`config.mk`:
```
export PLATFORM = ihp-sg13g2
export DESIGN_NAME = ifft8_stream
export DESIGN_NICKNAME = d
export VERILOG_FILES = /design/src/rtl/fft8_pkg.sv /design/src/rtl/ifft8_bfly.sv /design/src/rtl/ifft8_stream.sv
export SDC_FILE = /design/constraint.sdc
export NUM_CORES = 2
export LEC_CHECK = 0
export ABC_AREA = 0
export BUFFER_PORTS_ARGS = -buffer_cell sg13g2_buf_2
export CORE_ASPECT_RATIO = 0.8
export CORE_UTILIZATION = 40
export DETAILED_ROUTE_END_ITERATION = 10
export PLACE_DENSITY = 0.55
export SLEW_MARGIN = 20
export SYNTH_ARGS = -nofsm -noshare
export SYNTH_HDL_FRONTEND = slang
export SYNTH_SLANG_ARGS = --single-unit
```
`constraint.sdc`:
```
create_clock -name clk -period 11.3 [get_ports clk]
set_clock_uncertainty 0.1 [all_clocks]
set_input_delay 1.13 -clock clk [delete_from_list [all_inputs] [get_ports clk]]
set_output_delay 1.13 -clock clk [all_outputs]
set_load 0.005 [all_outputs]
```
`src/rtl/fft8_pkg.sv`:
```
`default_nettype none
// ============================================================================
// fft8_pkg : shared constants, types and helpers for the 8-point FFT/IFFT pair
// Revision : 1.0
// ============================================================================
package fft8_pkg;

  localparam int          N      = 8;
  localparam int          IN_W   = 17;
  localparam int          OUT_W  = 16;
  localparam int          BUF_W  = 18;
  localparam logic [14:0] C_Q14  = 15'h2D41;

  typedef enum logic [2:0] {
    ST_LOAD   = 3'd0,
    ST_S1     = 3'd1,
    ST_S2     = 3'd2,
    ST_S3     = 3'd3,
    ST_UNLOAD = 3'd4
  } state_t;

  // Twiddle applied to the second butterfly operand (inverse direction).
  typedef enum logic [1:0] {
    TW_ONE   = 2'd0,
    TW_C1PJ  = 2'd1,
    TW_PJ    = 2'd2,
    TW_CM1PJ = 2'd3
  } tw_t;

  function automatic logic [2:0] bitrev3(input logic [2:0] k);
    return {k[0], k[1], k[2]};
  endfunction

  function automatic logic signed [OUT_W-1:0] sat16(input logic signed [BUF_W-1:0] v);
    if (v > 18'sd32767)
      return 16'sh7fff;
    else if (v < -18'sd32768)
      return 16'sh8000;
    else
      return v[OUT_W-1:0];
  endfunction

endpackage
`default_nettype wire

```
`src/rtl/ifft8_bfly.sv`:
```
`default_nettype none
// ============================================================================
// ifft8_bfly : combinational radix-2 butterfly with inverse twiddle, halved out
// Revision   : 1.0
// ============================================================================
module ifft8_bfly
  import fft8_pkg::*;
(
  input  logic signed [BUF_W-1:0] i_a_re,
  input  logic signed [BUF_W-1:0] i_a_im,
  input  logic signed [BUF_W-1:0] i_b_re,
  input  logic signed [BUF_W-1:0] i_b_im,
  input  tw_t                     i_tw,
  output logic signed [BUF_W-1:0] o_sum_re,
  output logic signed [BUF_W-1:0] o_sum_im,
  output logic signed [BUF_W-1:0] o_dif_re,
  output logic signed [BUF_W-1:0] o_dif_im
);

  localparam logic signed [32:0] c_c33 = 33'(C_Q14);

  logic signed [32:0]      w_rpi;
  logic signed [32:0]      w_rmi;
  logic signed [BUF_W-1:0] w_bt_re;
  logic signed [BUF_W-1:0] w_bt_im;
  logic signed [BUF_W:0]   w_s_re;
  logic signed [BUF_W:0]   w_s_im;
  logic signed [BUF_W:0]   w_d_re;
  logic signed [BUF_W:0]   w_d_im;

  assign w_rpi = 33'(i_b_re) + 33'(i_b_im);
  assign w_rmi = 33'(i_b_re) - 33'(i_b_im);

  // C(1+j) and C(-1+j) fold (r +/- i) before the single scaled multiply.
  always_comb begin
    w_bt_re = i_b_re;
    w_bt_im = i_b_im;
    case (i_tw)
      TW_C1PJ: begin
        w_bt_re = BUF_W'((w_rmi * c_c33) >>> 14);
        w_bt_im = BUF_W'((w_rpi * c_c33) >>> 14);
      end
      TW_PJ: begin
        w_bt_re = -i_b_im;
        w_bt_im = i_b_re;
      end
      TW_CM1PJ: begin
        w_bt_re = BUF_W'(((-w_rpi) * c_c33) >>> 14);
        w_bt_im = BUF_W'((w_rmi * c_c33) >>> 14);
      end
      default: ;
    endcase
  end

  assign w_s_re = (BUF_W+1)'(i_a_re) + (BUF_W+1)'(w_bt_re);
  assign w_s_im = (BUF_W+1)'(i_a_im) + (BUF_W+1)'(w_bt_im);
  assign w_d_re = (BUF_W+1)'(i_a_re) - (BUF_W+1)'(w_bt_re);
  assign w_d_im = (BUF_W+1)'(i_a_im) - (BUF_W+1)'(w_bt_im);

  assign o_sum_re = BUF_W'(w_s_re >>> 1);
  assign o_sum_im = BUF_W'(w_s_im >>> 1);
  assign o_dif_re = BUF_W'(w_d_re >>> 1);
  assign o_dif_im = BUF_W'(w_d_im >>> 1);

endmodule
`default_nettype wire

```
`src/rtl/ifft8_stream.sv`:
```
`default_nettype none
// ============================================================================
// ifft8_stream : streaming 8-point radix-2 DIT inverse FFT, serial in/out
// Revision     : 1.0
// ============================================================================
module ifft8_stream
  import fft8_pkg::*;
(
  input  logic                    clk,
  input  logic                    rst,
  input  logic                    in_valid,
  output logic                    in_ready,
  input  logic signed [IN_W-1:0]  in_re,
  input  logic signed [IN_W-1:0]  in_im,
  output logic                    out_valid,
  input  logic                    out_ready,
  output logic signed [OUT_W-1:0] out_re,
  output logic signed [OUT_W-1:0] out_im,
  output logic                    out_last
);

  state_t                  r_state;
  state_t                  w_next;
  logic [2:0]              r_k;
  logic [2:0]              r_n;
  logic signed [BUF_W-1:0] r_buf_re [N];
  logic signed [BUF_W-1:0] r_buf_im [N];
  logic signed [OUT_W-1:0] r_out_re;
  logic signed [OUT_W-1:0] r_out_im;
  logic                    r_out_last;

  logic                    w_in_hs;
  logic                    w_out_hs;
  logic [2:0]              w_ia     [N/2];
  logic [2:0]              w_ib     [N/2];
  tw_t                     w_tw     [N/2];
  logic signed [BUF_W-1:0] w_sum_re [N/2];
  logic signed [BUF_W-1:0] w_sum_im [N/2];
  logic signed [BUF_W-1:0] w_dif_re [N/2];
  logic signed [BUF_W-1:0] w_dif_im [N/2];

  assign in_ready  = (r_state == ST_LOAD) && !rst;
  assign out_valid = (r_state == ST_UNLOAD);
  assign w_in_hs   = in_valid && in_ready;
  assign w_out_hs  = out_valid && out_ready;
  assign out_re    = r_out_re;
  assign out_im    = r_out_im;
  assign out_last  = r_out_last;

  always_ff @(posedge clk or posedge rst) begin
    if (rst) r_state <= ST_LOAD;
    else     r_state <= w_next;
  end

  always_comb begin
    w_next = r_state;
    case (r_state)
      ST_LOAD:   if (w_in_hs && r_k == 3'd7) w_next = ST_S1;
      ST_S1:     w_next = ST_S2;
      ST_S2:     w_next = ST_S3;
      ST_S3:     w_next = ST_UNLOAD;
      ST_UNLOAD: if (w_out_hs && r_n == 3'd7) w_next = ST_LOAD;
      default:   w_next = ST_LOAD;
    endcase
  end

  always_ff @(posedge clk or posedge rst) begin
    if (rst) begin
      r_k <= 3'd0;
      r_n <= 3'd0;
    end else begin
      if (w_in_hs)  r_k <= r_k + 3'd1;
      if (w_out_hs) r_n <= r_n + 3'd1;
    end
  end

  // Stage pairings: S1 spans 1, S2 spans 2 (+j on odd lanes), S3 spans 4 (twiddle = lane).
  for (genvar gi = 0; gi < N/2; gi++) begin : g_bfly
    localparam logic [1:0] c_i = 2'(gi);

    assign w_ia[gi] = (r_state == ST_S1) ? {c_i, 1'b0} :
                      (r_state == ST_S2) ? {c_i[1], 1'b0, c_i[0]} : {1'b0, c_i};
    assign w_ib[gi] = (r_state == ST_S1) ? {c_i, 1'b1} :
                      (r_state == ST_S2) ? {c_i[1], 1'b1, c_i[0]} : {1'b1, c_i};
    assign w_tw[gi] = (r_state == ST_S3)               ? tw_t'(c_i) :
                      (r_state == ST_S2 && c_i[0])     ? TW_PJ      : TW_ONE;

    ifft8_bfly u_bfly (
      .i_a_re   (r_buf_re[w_ia[gi]]),
      .i_a_im   (r_buf_im[w_ia[gi]]),
      .i_b_re   (r_buf_re[w_ib[gi]]),
      .i_b_im   (r_buf_im[w_ib[gi]]),
      .i_tw     (w_tw[gi]),
      .o_sum_re (w_sum_re[gi]),
      .o_sum_im (w_sum_im[gi]),
      .o_dif_re (w_dif_re[gi]),
      .o_dif_im (w_dif_im[gi])
    );
  end

  always_ff @(posedge clk) begin
    if (w_in_hs) begin
      r_buf_re[bitrev3(r_k)] <= BUF_W'(in_re);
      r_buf_im[bitrev3(r_k)] <= BUF_W'(in_im);
    end else if (r_state == ST_S1 || r_state == ST_S2 || r_state == ST_S3) begin
      for (int i = 0; i < N/2; i++) begin
        r_buf_re[w_ia[i]] <= w_sum_re[i];
        r_buf_im[w_ia[i]] <= w_sum_im[i];
        r_buf_re[w_ib[i]] <= w_dif_re[i];
        r_buf_im[w_ib[i]] <= w_dif_im[i];
      end
    end
  end

  // x[0] is taken straight from the S3 butterfly so it is valid on the first UNLOAD cycle.
  always_ff @(posedge clk or posedge rst) begin
    if (rst) begin
      r_out_re   <= '0;
      r_out_im   <= '0;
      r_out_last <= 1'b0;
    end else if (r_state == ST_S3) begin
      r_out_re   <= sat16(w_sum_re[0]);
      r_out_im   <= sat16(w_sum_im[0]);
      r_out_last <= 1'b0;
    end else if (w_out_hs) begin
      if (r_n != 3'd7) begin
        r_out_re   <= sat16(r_buf_re[r_n + 3'd1]);
        r_out_im   <= sat16(r_buf_im[r_n + 3'd1]);
        r_out_last <= (r_n == 3'd6);
      end else begin
        r_out_last <= 1'b0;
      end
    end
  end

endmodule
`default_nettype wire

```
`ihp-sg13g2_excerpts/config.mk`:
```
# Excerpt of ihp-sg13g2/config.mk
# The design's config.mk overrides what is set with ?=.
export DONT_USE_CELLS += \
sg13g2_lgcp_1 \
sg13g2_sighold \
sg13g2_slgcp_1 \
sg13g2_dfrbp_2
export CORE_MARGIN ?= 17.5
export PLACE_DENSITY ?= 0.65
export MIN_ROUTING_LAYER    ?= Metal2
export MAX_ROUTING_LAYER    ?= Metal5
```
`ihp-sg13g2_excerpts/tech.lef`:
```
# Excerpt of ihp-sg13g2/lef/sg13g2_tech.lef
LAYER Metal1
  TYPE ROUTING ;
  DIRECTION HORIZONTAL ;
  PITCH 0.42 ;
  WIDTH 0.16 ;
END Metal1
LAYER Metal2
  TYPE ROUTING ;
  DIRECTION VERTICAL ;
  PITCH 0.48 ;
  WIDTH 0.20 ;
END Metal2
LAYER Metal3
  TYPE ROUTING ;
  DIRECTION HORIZONTAL ;
  PITCH 0.42 ;
  WIDTH 0.20 ;
END Metal3
LAYER Metal4
  TYPE ROUTING ;
  DIRECTION VERTICAL ;
  PITCH 0.48 ;
  WIDTH 0.20 ;
END Metal4
LAYER Metal5
  TYPE ROUTING ;
  DIRECTION HORIZONTAL ;
  PITCH 0.42 ;
  WIDTH 0.20 ;
END Metal5
# Excerpt of ihp-sg13g2/lef/sg13g2_stdcell.lef
SITE CoreSite
  CLASS CORE ;
  SIZE 0.48 BY 3.78 ;
END CoreSite
```
`ihp-sg13g2_excerpts/setRC.tcl`:
```
# Excerpt of ihp-sg13g2/setRC.tcl
# Resistance in kohm and capacitance in pF, per um of wire. Final timing uses extracted values instead.
set_layer_rc -layer Metal2 -resistance 2.53519E-03 -capacitance 1.69121E-04
set_layer_rc -layer Metal3 -resistance 1.54329E-03 -capacitance 1.82832E-04
set_layer_rc -layer Metal4 -resistance 6.31424E-04 -capacitance 1.66454E-04
set_layer_rc -layer Metal5 -resistance 6.84051E-04 -capacitance 8.57431E-05
set_wire_rc -signal -resistance 2.07259E-03 -capacitance 1.73072E-04
set_wire_rc -clock -resistance 2.48603E-03 -capacitance 1.44812E-04
```
`ihp-sg13g2_excerpts/cells.lib`:
```
/* Excerpt of the cell library that the flow read, with its values unchanged. It holds, for a
   selection of cell families, the type with the most instances after synthesis. Some cells of the
   worst setup path after synthesis are included. Delay tables are given for some arcs of that path.
   Further tables are examples, with their first few index points only. Other cells, attributes and
   tables are omitted. */
/* ihp-sg13g2/lib/sg13g2_stdcell_typ_1p20V_25C.lib */
library (sg13g2_stdcell_typ_1p20V_25C) {
  delay_model : table_lookup;
  capacitive_load_unit (1,pf);
  leakage_power_unit : "1pW";
  time_unit : "1ns";
  voltage_unit : "1V";
  nom_temperature : 25;
  nom_voltage : 1.2;
  operating_conditions (sg13g2_stdcell_typ_1p20V_25C) {
    process : 1;
    temperature : 25;
    voltage : 1.2;
  }
  power_lut_template (POWER_7x7ds1) {
    variable_1 : input_transition_time;
    variable_2 : total_output_net_capacitance;
  }
  lu_table_template (TIMING_DELAY_7x7ds1) {
    variable_1 : input_net_transition;
    variable_2 : total_output_net_capacitance;
  }
  cell (sg13g2_buf_1) {
    area : 7.2576;
    cell_leakage_power : 110.317;
    pin (X) {
      direction : "output";
      function : "A";
      max_capacitance : 0.3;
    }
    pin (A) {
      direction : "input";
      capacitance : 0.00226339;
    }
  }
  cell (sg13g2_buf_8) {
    area : 23.5872;
    pin (X) {
      direction : "output";
      function : "A";
      max_capacitance : 2.4;
      timing () {
        related_pin : "A";
        timing_sense : positive_unate;
        timing_type : combinational;
        cell_fall (TIMING_DELAY_7x7ds1) {
          index_1 ("0.0186, 0.0966, 0.174, 0.3294, 0.6408, 1.263, 2.5074");
          index_2 ("0.001, 0.1872, 0.312, 0.5184, 0.864, 1.44, 2.4");
          values ( \
            "0.0630408, 0.128584, 0.164302, 0.222447, 0.319423, 0.480942, 0.749679", \
            "0.100198, 0.166951, 0.202729, 0.260967, 0.357986, 0.519298, 0.787991", \
            "0.124937, 0.193854, 0.229647, 0.287936, 0.384826, 0.546217, 0.814808", \
            "0.160674, 0.234479, 0.270332, 0.328381, 0.425315, 0.58644, 0.855168", \
            "0.209615, 0.292884, 0.329405, 0.386781, 0.483137, 0.643491, 0.912004", \
            "0.270826, 0.368124, 0.405768, 0.465241, 0.5607, 0.720198, 0.98756", \
            "0.347584, 0.465706, 0.509064, 0.569767, 0.666411, 0.82741, 1.09411" \
          );
        }
      }
    }
    pin (A) {
      direction : "input";
      capacitance : 0.00856578;
    }
  }
  cell (sg13g2_nand2_1) {
    area : 7.2576;
    cell_leakage_power : 81.2456;
    pin (Y) {
      direction : "output";
      function : "!(A*B)";
      max_capacitance : 0.3;
    }
    pin (A) {
      direction : "input";
      capacitance : 0.00288593;
    }
    pin (B) {
      direction : "input";
      capacitance : 0.00297812;
    }
  }
  cell (sg13g2_o21ai_1) {
    area : 9.072;
    cell_leakage_power : 126.64;
    pin (Y) {
      direction : "output";
      function : "!((A1+A2)*B1)";
      max_capacitance : 0.3;
      timing () {
        related_pin : "A1";
        timing_sense : negative_unate;
        timing_type : combinational;
        cell_fall (TIMING_DELAY_7x7ds1) {
          index_1 ("0.0186, 0.0966, 0.174, 0.3294, 0.6408, 1.263, 2.5074");
          index_2 ("0.001, 0.0234, 0.039, 0.0648, 0.108, 0.18, 0.3");
          values ( \
            "0.0463427, 0.141384, 0.206096, 0.312835, 0.491527, 0.788969, 1.28459", \
            "0.0732122, 0.176555, 0.241735, 0.348663, 0.527427, 0.824863, 1.32033", \
            "0.089886, 0.206298, 0.274053, 0.382101, 0.560917, 0.858647, 1.35448", \
            "0.11147, 0.254549, 0.329951, 0.444608, 0.626838, 0.925009, 1.42063", \
            "0.137592, 0.328458, 0.419869, 0.550991, 0.749079, 1.05726, 1.55546", \
            "0.166737, 0.433131, 0.552685, 0.716619, 0.949946, 1.29328, 1.81636", \
            "0.199399, 0.565233, 0.732938, 0.954609, 1.25187, 1.66783, 2.264" \
          );
        }
      }
      internal_power () {
        related_pin : "B1";
        rise_power (POWER_7x7ds1) {
          index_1 ("0.0186, 0.0966, 0.174");
          index_2 ("0.001, 0.0234, 0.039");
          values ( \
            "0.00172614, 0.00224959, 0.00224182", \
            "0.00156982, 0.00200902, 0.00204874", \
            "0.00172095, 0.00186158, 0.00200056" \
          );
        }
      }
    }
    pin (A1) {
      direction : "input";
      capacitance : 0.00337155;
    }
    pin (A2) {
      direction : "input";
      capacitance : 0.0033406;
    }
    pin (B1) {
      direction : "input";
      capacitance : 0.00320963;
    }
  }
}
```
== The excerpt's cells in the synthesized netlist ==
Instances and area
  o21ai_1: count 1335, area of all instances 12111.1 µm²
  nand2_1: count 1282, area of all instances 9304.2 µm²
  buf_1: count 1278, area of all instances 9275.2 µm²
  buf_8: count 77, area of all instances 1816.2 µm²
  other types (41): count 8295, area of all instances 104124.5 µm²
  all cells: count 12267, area of all instances 136631.3 µm²

== Slew, load and delay along the worst setup path after synthesis ==
No wires, ideal clock.
Launch
  path type: flip-flop to flip-flop
  launch clock arrival: 0.0000 ns
Arc by arc
  dfrbpq_1: timing arc CLK->Q, edges rise->rise, slew at the input 0.0000 ns, fanout 1, output load 0.0173 pF, arc delay 0.1948 ns, output arrival 0.1948 ns
  buf_16: timing arc A->X, edges rise->rise, slew at the input 0.0798 ns, fanout 9, output load 0.0277 pF, arc delay 0.0909 ns, output arrival 0.2857 ns
  nand2b_2: timing arc A_N->Y, edges rise->rise, slew at the input 0.0237 ns, fanout 1, output load 0.0087 pF, arc delay 0.0820 ns, output arrival 0.3677 ns
  buf_8: timing arc A->X, edges rise->rise, slew at the input 0.0358 ns, fanout 4, output load 0.0127 pF, arc delay 0.0688 ns, output arrival 0.4365 ns
  o21ai_1: timing arc B1->Y, edges rise->fall, slew at the input 0.0208 ns, fanout 1, output load 0.0036 pF, arc delay 0.0420 ns, output arrival 0.4785 ns
  buf_4: timing arc A->X, edges fall->fall, slew at the input 0.0430 ns, fanout 4, output load 0.0142 pF, arc delay 0.0834 ns, output arrival 0.5618 ns
  nor3_2: timing arc A->Y, edges fall->rise, slew at the input 0.0268 ns, fanout 5, output load 0.0220 pF, arc delay 0.1666 ns, output arrival 0.7284 ns
  nor4_2: timing arc B->Y, edges rise->fall, slew at the input 0.1752 ns, fanout 1, output load 0.0084 pF, arc delay 0.0938 ns, output arrival 0.8222 ns
  buf_8: timing arc A->X, edges fall->fall, slew at the input 0.0599 ns, fanout 6, output load 0.0229 pF, arc delay 0.0905 ns, output arrival 0.9127 ns
  nor3_2: timing arc B->Y, edges fall->rise, slew at the input 0.0255 ns, fanout 1, output load 0.0087 pF, arc delay 0.1014 ns, output arrival 1.0141 ns
  buf_8: timing arc A->X, edges rise->rise, slew at the input 0.0923 ns, fanout 7, output load 0.0279 pF, arc delay 0.1023 ns, output arrival 1.1164 ns
  a221oi_1: timing arc C1->Y, edges rise->fall, slew at the input 0.0306 ns, fanout 2, output load 0.0082 pF, arc delay 0.0467 ns, output arrival 1.1631 ns
  (+28 left out)
  o21ai_1: timing arc B1->Y, edges rise->fall, slew at the input 0.0726 ns, fanout 2, output load 0.0079 pF, arc delay 0.0783 ns, output arrival 4.4707 ns
  a21o_2: timing arc A2->X, edges fall->fall, slew at the input 0.0730 ns, fanout 2, output load 0.0082 pF, arc delay 0.1602 ns, output arrival 4.6309 ns
  o21ai_1: timing arc A2->Y, edges fall->rise, slew at the input 0.0387 ns, fanout 3, output load 0.0102 pF, arc delay 0.1314 ns, output arrival 4.7623 ns
  and2_2: timing arc B->X, edges rise->rise, slew at the input 0.1370 ns, fanout 2, output load 0.0060 pF, arc delay 0.1415 ns, output arrival 4.9038 ns
  o21ai_1: timing arc A2->Y, edges rise->fall, slew at the input 0.0342 ns, fanout 3, output load 0.0110 pF, arc delay 0.0871 ns, output arrival 4.9909 ns
  a21o_1: timing arc A2->X, edges fall->fall, slew at the input 0.0849 ns, fanout 1, output load 0.0031 pF, arc delay 0.1333 ns, output arrival 5.1242 ns
  o21ai_1: timing arc B1->Y, edges fall->rise, slew at the input 0.0284 ns, fanout 3, output load 0.0145 pF, arc delay 0.0774 ns, output arrival 5.2016 ns
  nand2_2: timing arc B->Y, edges rise->fall, slew at the input 0.1806 ns, fanout 1, output load 0.0029 pF, arc delay 0.0770 ns, output arrival 5.2786 ns
  a221oi_1: timing arc B1->Y, edges fall->rise, slew at the input 0.0403 ns, fanout 2, output load 0.0087 pF, arc delay 0.1720 ns, output arrival 5.4506 ns
  o21ai_1: timing arc A1->Y, edges rise->fall, slew at the input 0.1778 ns, fanout 2, output load 0.0081 pF, arc delay 0.1274 ns, output arrival 5.5780 ns
  xnor2_1: timing arc B->Y, edges fall->fall, slew at the input 0.0832 ns, fanout 1, output load 0.0060 pF, arc delay 0.1192 ns, output arrival 5.6972 ns
  a21oi_2: timing arc A2->Y, edges fall->rise, slew at the input 0.0648 ns, fanout 1, output load 0.0014 pF, arc delay 0.0686 ns, output arrival 5.7658 ns
End of the path
  data arrival time: 5.7658 ns
  required time: 11.0783 ns
  slack: 5.3125 ns

==> key figures <==
Final layout
  – Syn-to-layout area delta: -5.239%
  – Layout fillers: 22640
  – # nets final: 11500
  – Share of cells above drive strength 1: 2.232%
  – Final core utilization: 38.30%

Die
  – IO Pins: 73
  – Initial Util: 40.42%
  – # Taps: 0
  – Die Width: 688.5 um
  – Die area: 384000 um2
  – Core ar.: 338100 um2
  – Die Y-Extent: 557.8 um
  – Row cnt: 137

STA
  – F_max: 101.7 MHz
  – Final worst-path cycle share: 87.05%
  – Endpoints failing setup: 0
  – Final hold vios: 0
  – RSZ-0062 raised after global routing: no
  – WHS: 0.2049 ns
  – Slew Limit Headroom: 42.88%
  – Slew @ Worst Pin: 1.432 ns
  – Total negative setup slack: 0 ns
  – Slew Limit Fails: 0
  – Crit path time final: 9.837 ns
  – Max-fanout violation count: 1

Clocking
  – Clock buffer depth: 3
  – Hold Buf Count CTS: 0
  – Clock Latency Late Sink: 0.31 ns
  – Worst-path clk slew: 0.03 ns
  – CTS Buf Count: 51
  – Root Buffer Master: buf_16
  – Post-cts sizing count: 0
  – CTS tree: done
  – H-tree depth: 3
  – # clock sinks: 330
  – Post-CTS Setup Bufs: 0

Yosys
  – Mapped cell area: 136600 um2
  – Cells after Synth: 12270
  – Post-synthesis sequential area ratio: 11.83%
  – Netlist cell types: 45
  – Yosys warning total: 1
  – Seq cells post-synth: 330
  – Synth Area per Inst: 11.14 um2

Route
  – Drt pass-1 iters: 8
  – Routed len/inst: 40.86 um
  – Vias: 86250
  – ANT nets after route: 0
  – Final WL: 468.8 mm
  – Residual DRC: 0
  – Vias/cell: 7.518
  – DRT iter0 DRCs: 7932

Job
  – Maxcap violations: 0

Outcome
  – Violated checks: max-fanout violations
  – Run status: finished, violations left

Placed design
  – Final GP Congestion: 0.6120
  – HPWL Detailed: 396.1 mm
  – Port Buffer Count: 72

Critical path
  – Type of origin of the critical path: flip-flop
  – Slowest CP cell: nand4_1
  – Worst setup EP type: flip-flop
  – Max FO, Critical Path: 8
  – Worst path most repeated cell: o21ai_1
  – Req. time, crit path: 11.37 ns
  – Worst path max stage delay: 0.64 ns
  – Crit path kind: flip-flop to flip-flop
  – Worst EP arrival: 9.90 ns

GRT
  – First-pass GRT wire length: 653.4 mm
  – GRT Util Overall: 14.98%
  – Number of global-route vias before repair: 79820
  – Total congestion overflow: 0
  – Initial antenna violation count: 4
  – Pin count of the biggest net entering global routing: 9

Worst hold path
  – Hold Path Class: flip-flop to flip-flop
cell type report:
cell class | instances | area (um2) | area share [%]
timing repair buffer | 885 | 6559 | 5.065
tie | 288 | 2090 | 1.614
clock buffer | 59 | 2633 | 2.033
sequential | 330 | 16170 | 12.48
inverter | 320 | 1764 | 1.362
multi-input combinational | 9588 | 100300 | 77.43
antenna | 2 | 10.89 | 0.008407
layer usage:
metal | GRT usage, % | part of all wire [%] | wire [um]
Metal2 | 29.54 | 39 | 182500
Metal3 | 27.96 | 50 | 235900
Metal4 | 1.294 | 8.3 | 38910
Metal5 | 1.062 | 2.5 | 11500
per-stage QoR:
| stage | area [um2] | cells | worst slack [ns] |
|---|---|---|---|
| finish | 129500 | 11470 | 1.463 |
| global route | 129500 | 11470 | 0.9451 |
| CTS | 129500 | 11470 | 1.936 |
| detailed placement | 126800 | 11410 | 1.950 |
| global placement | 126800 | 11410 | 2.016 |
| floorplan | 138700 | 12550 | 5.313 |
cells in the final DEF (no fill, tap or decap), drive strengths merged, types with 161 or more instances in the layout:
master	count
nand2	1295
nor2b	161
dfrbpq	330
and2	297
a21oi	1043
nor3	313
mux2	316
nand3	412
a21o	297
buf	944
tiehi	288
nor2	1168
inv	320
xor2	324
nand2b	257
a221oi	322
o21ai	1335
a22oi	343
xnor2	973
path summary, 6_finish.rpt:
kind | slack, ns | startpoint | cells after the start | endpoint
max | 1.46 | r_buf_im[7][2]$_DFFE_PP_ | 36 | r_buf_re[6][17]$_DFFE_PP_
min | 0.20 | out_im[3]$_DFFE_PP0P_ | 2 | out_im[3]$_DFFE_PP0P_
max reg2reg | 1.46 | r_buf_im[7][2]$_DFFE_PP_ | 36 | r_buf_re[6][17]$_DFFE_PP_
min reg2reg | 0.20 | out_im[3]$_DFFE_PP0P_ | 2 | out_im[3]$_DFFE_PP0P_
max in group asynchronous | 8.85 | rst | 6 | out_re[12]$_DFFE_PP0P_
min in group asynchronous | 0.98 | rst | 2 | out_im[12]$_DFFE_PP0P_
synth_stat cells, drive strengths merged:
master	number	area [um2]
nand3b	54	685.8
mux2	316	5735
tiehi	1	7.258
and2	297	2696
nand2b	257	2348
nor4	109	1350
nand2	1295	9446
nand3	412	3738
xnor2	973	14120
nor2	1168	8524
or2	149	1352
and4	45	653.2
and3	71	901.8
a21o	297	3776
nand4	105	1143
dfrbpq	330	16170
or3	91	1156
or4	35	509.8
buf	2028	18440
inv	320	1764
a221oi	322	4674
o21ai	1335	12110
a21oi	1043	9653
mux4	73	2781
nor3	313	2999
nor2b	161	1471
xor2	324	4703
a22oi	343	3721
flip-flops by register name (all words and copies together) (netlist names):
signal / count
out_last: 1
out_re: 16
r_k: 3
r_buf_im: 144
out_im: 16
r_buf_re: 144
r_state: 3
r_n: 3
kinds of logic (layout without fill, tap and decap cells):
logic type | count (synthesis) | after routing | share of synthesized area, %
mux | 389 | 389 | 6.233
flops | 330 | 330 | 11.83
other cells | 1 | 290 | 0.005312
compound gates | 3340 | 3340 | 24.84
buf+inv | 2348 | 1264 | 14.79
xor+xnor | 1297 | 1297 | 13.78
simple gates | 4562 | 4562 | 28.52
worst max-delay path: cells and delay by family, from the launching register on:
kind | cells | cell delay (ns)
flops | 1 | 0.34
compound gates | 19 | 4.15
buf+inv | 2 | 0.45
simple gates | 11 | 3.49
xor+xnor | 4 | 1.12
Power is left out: the tool's default activity adds up to more than one toggle a clock period on the data nets, which glitch-free logic cannot reach.
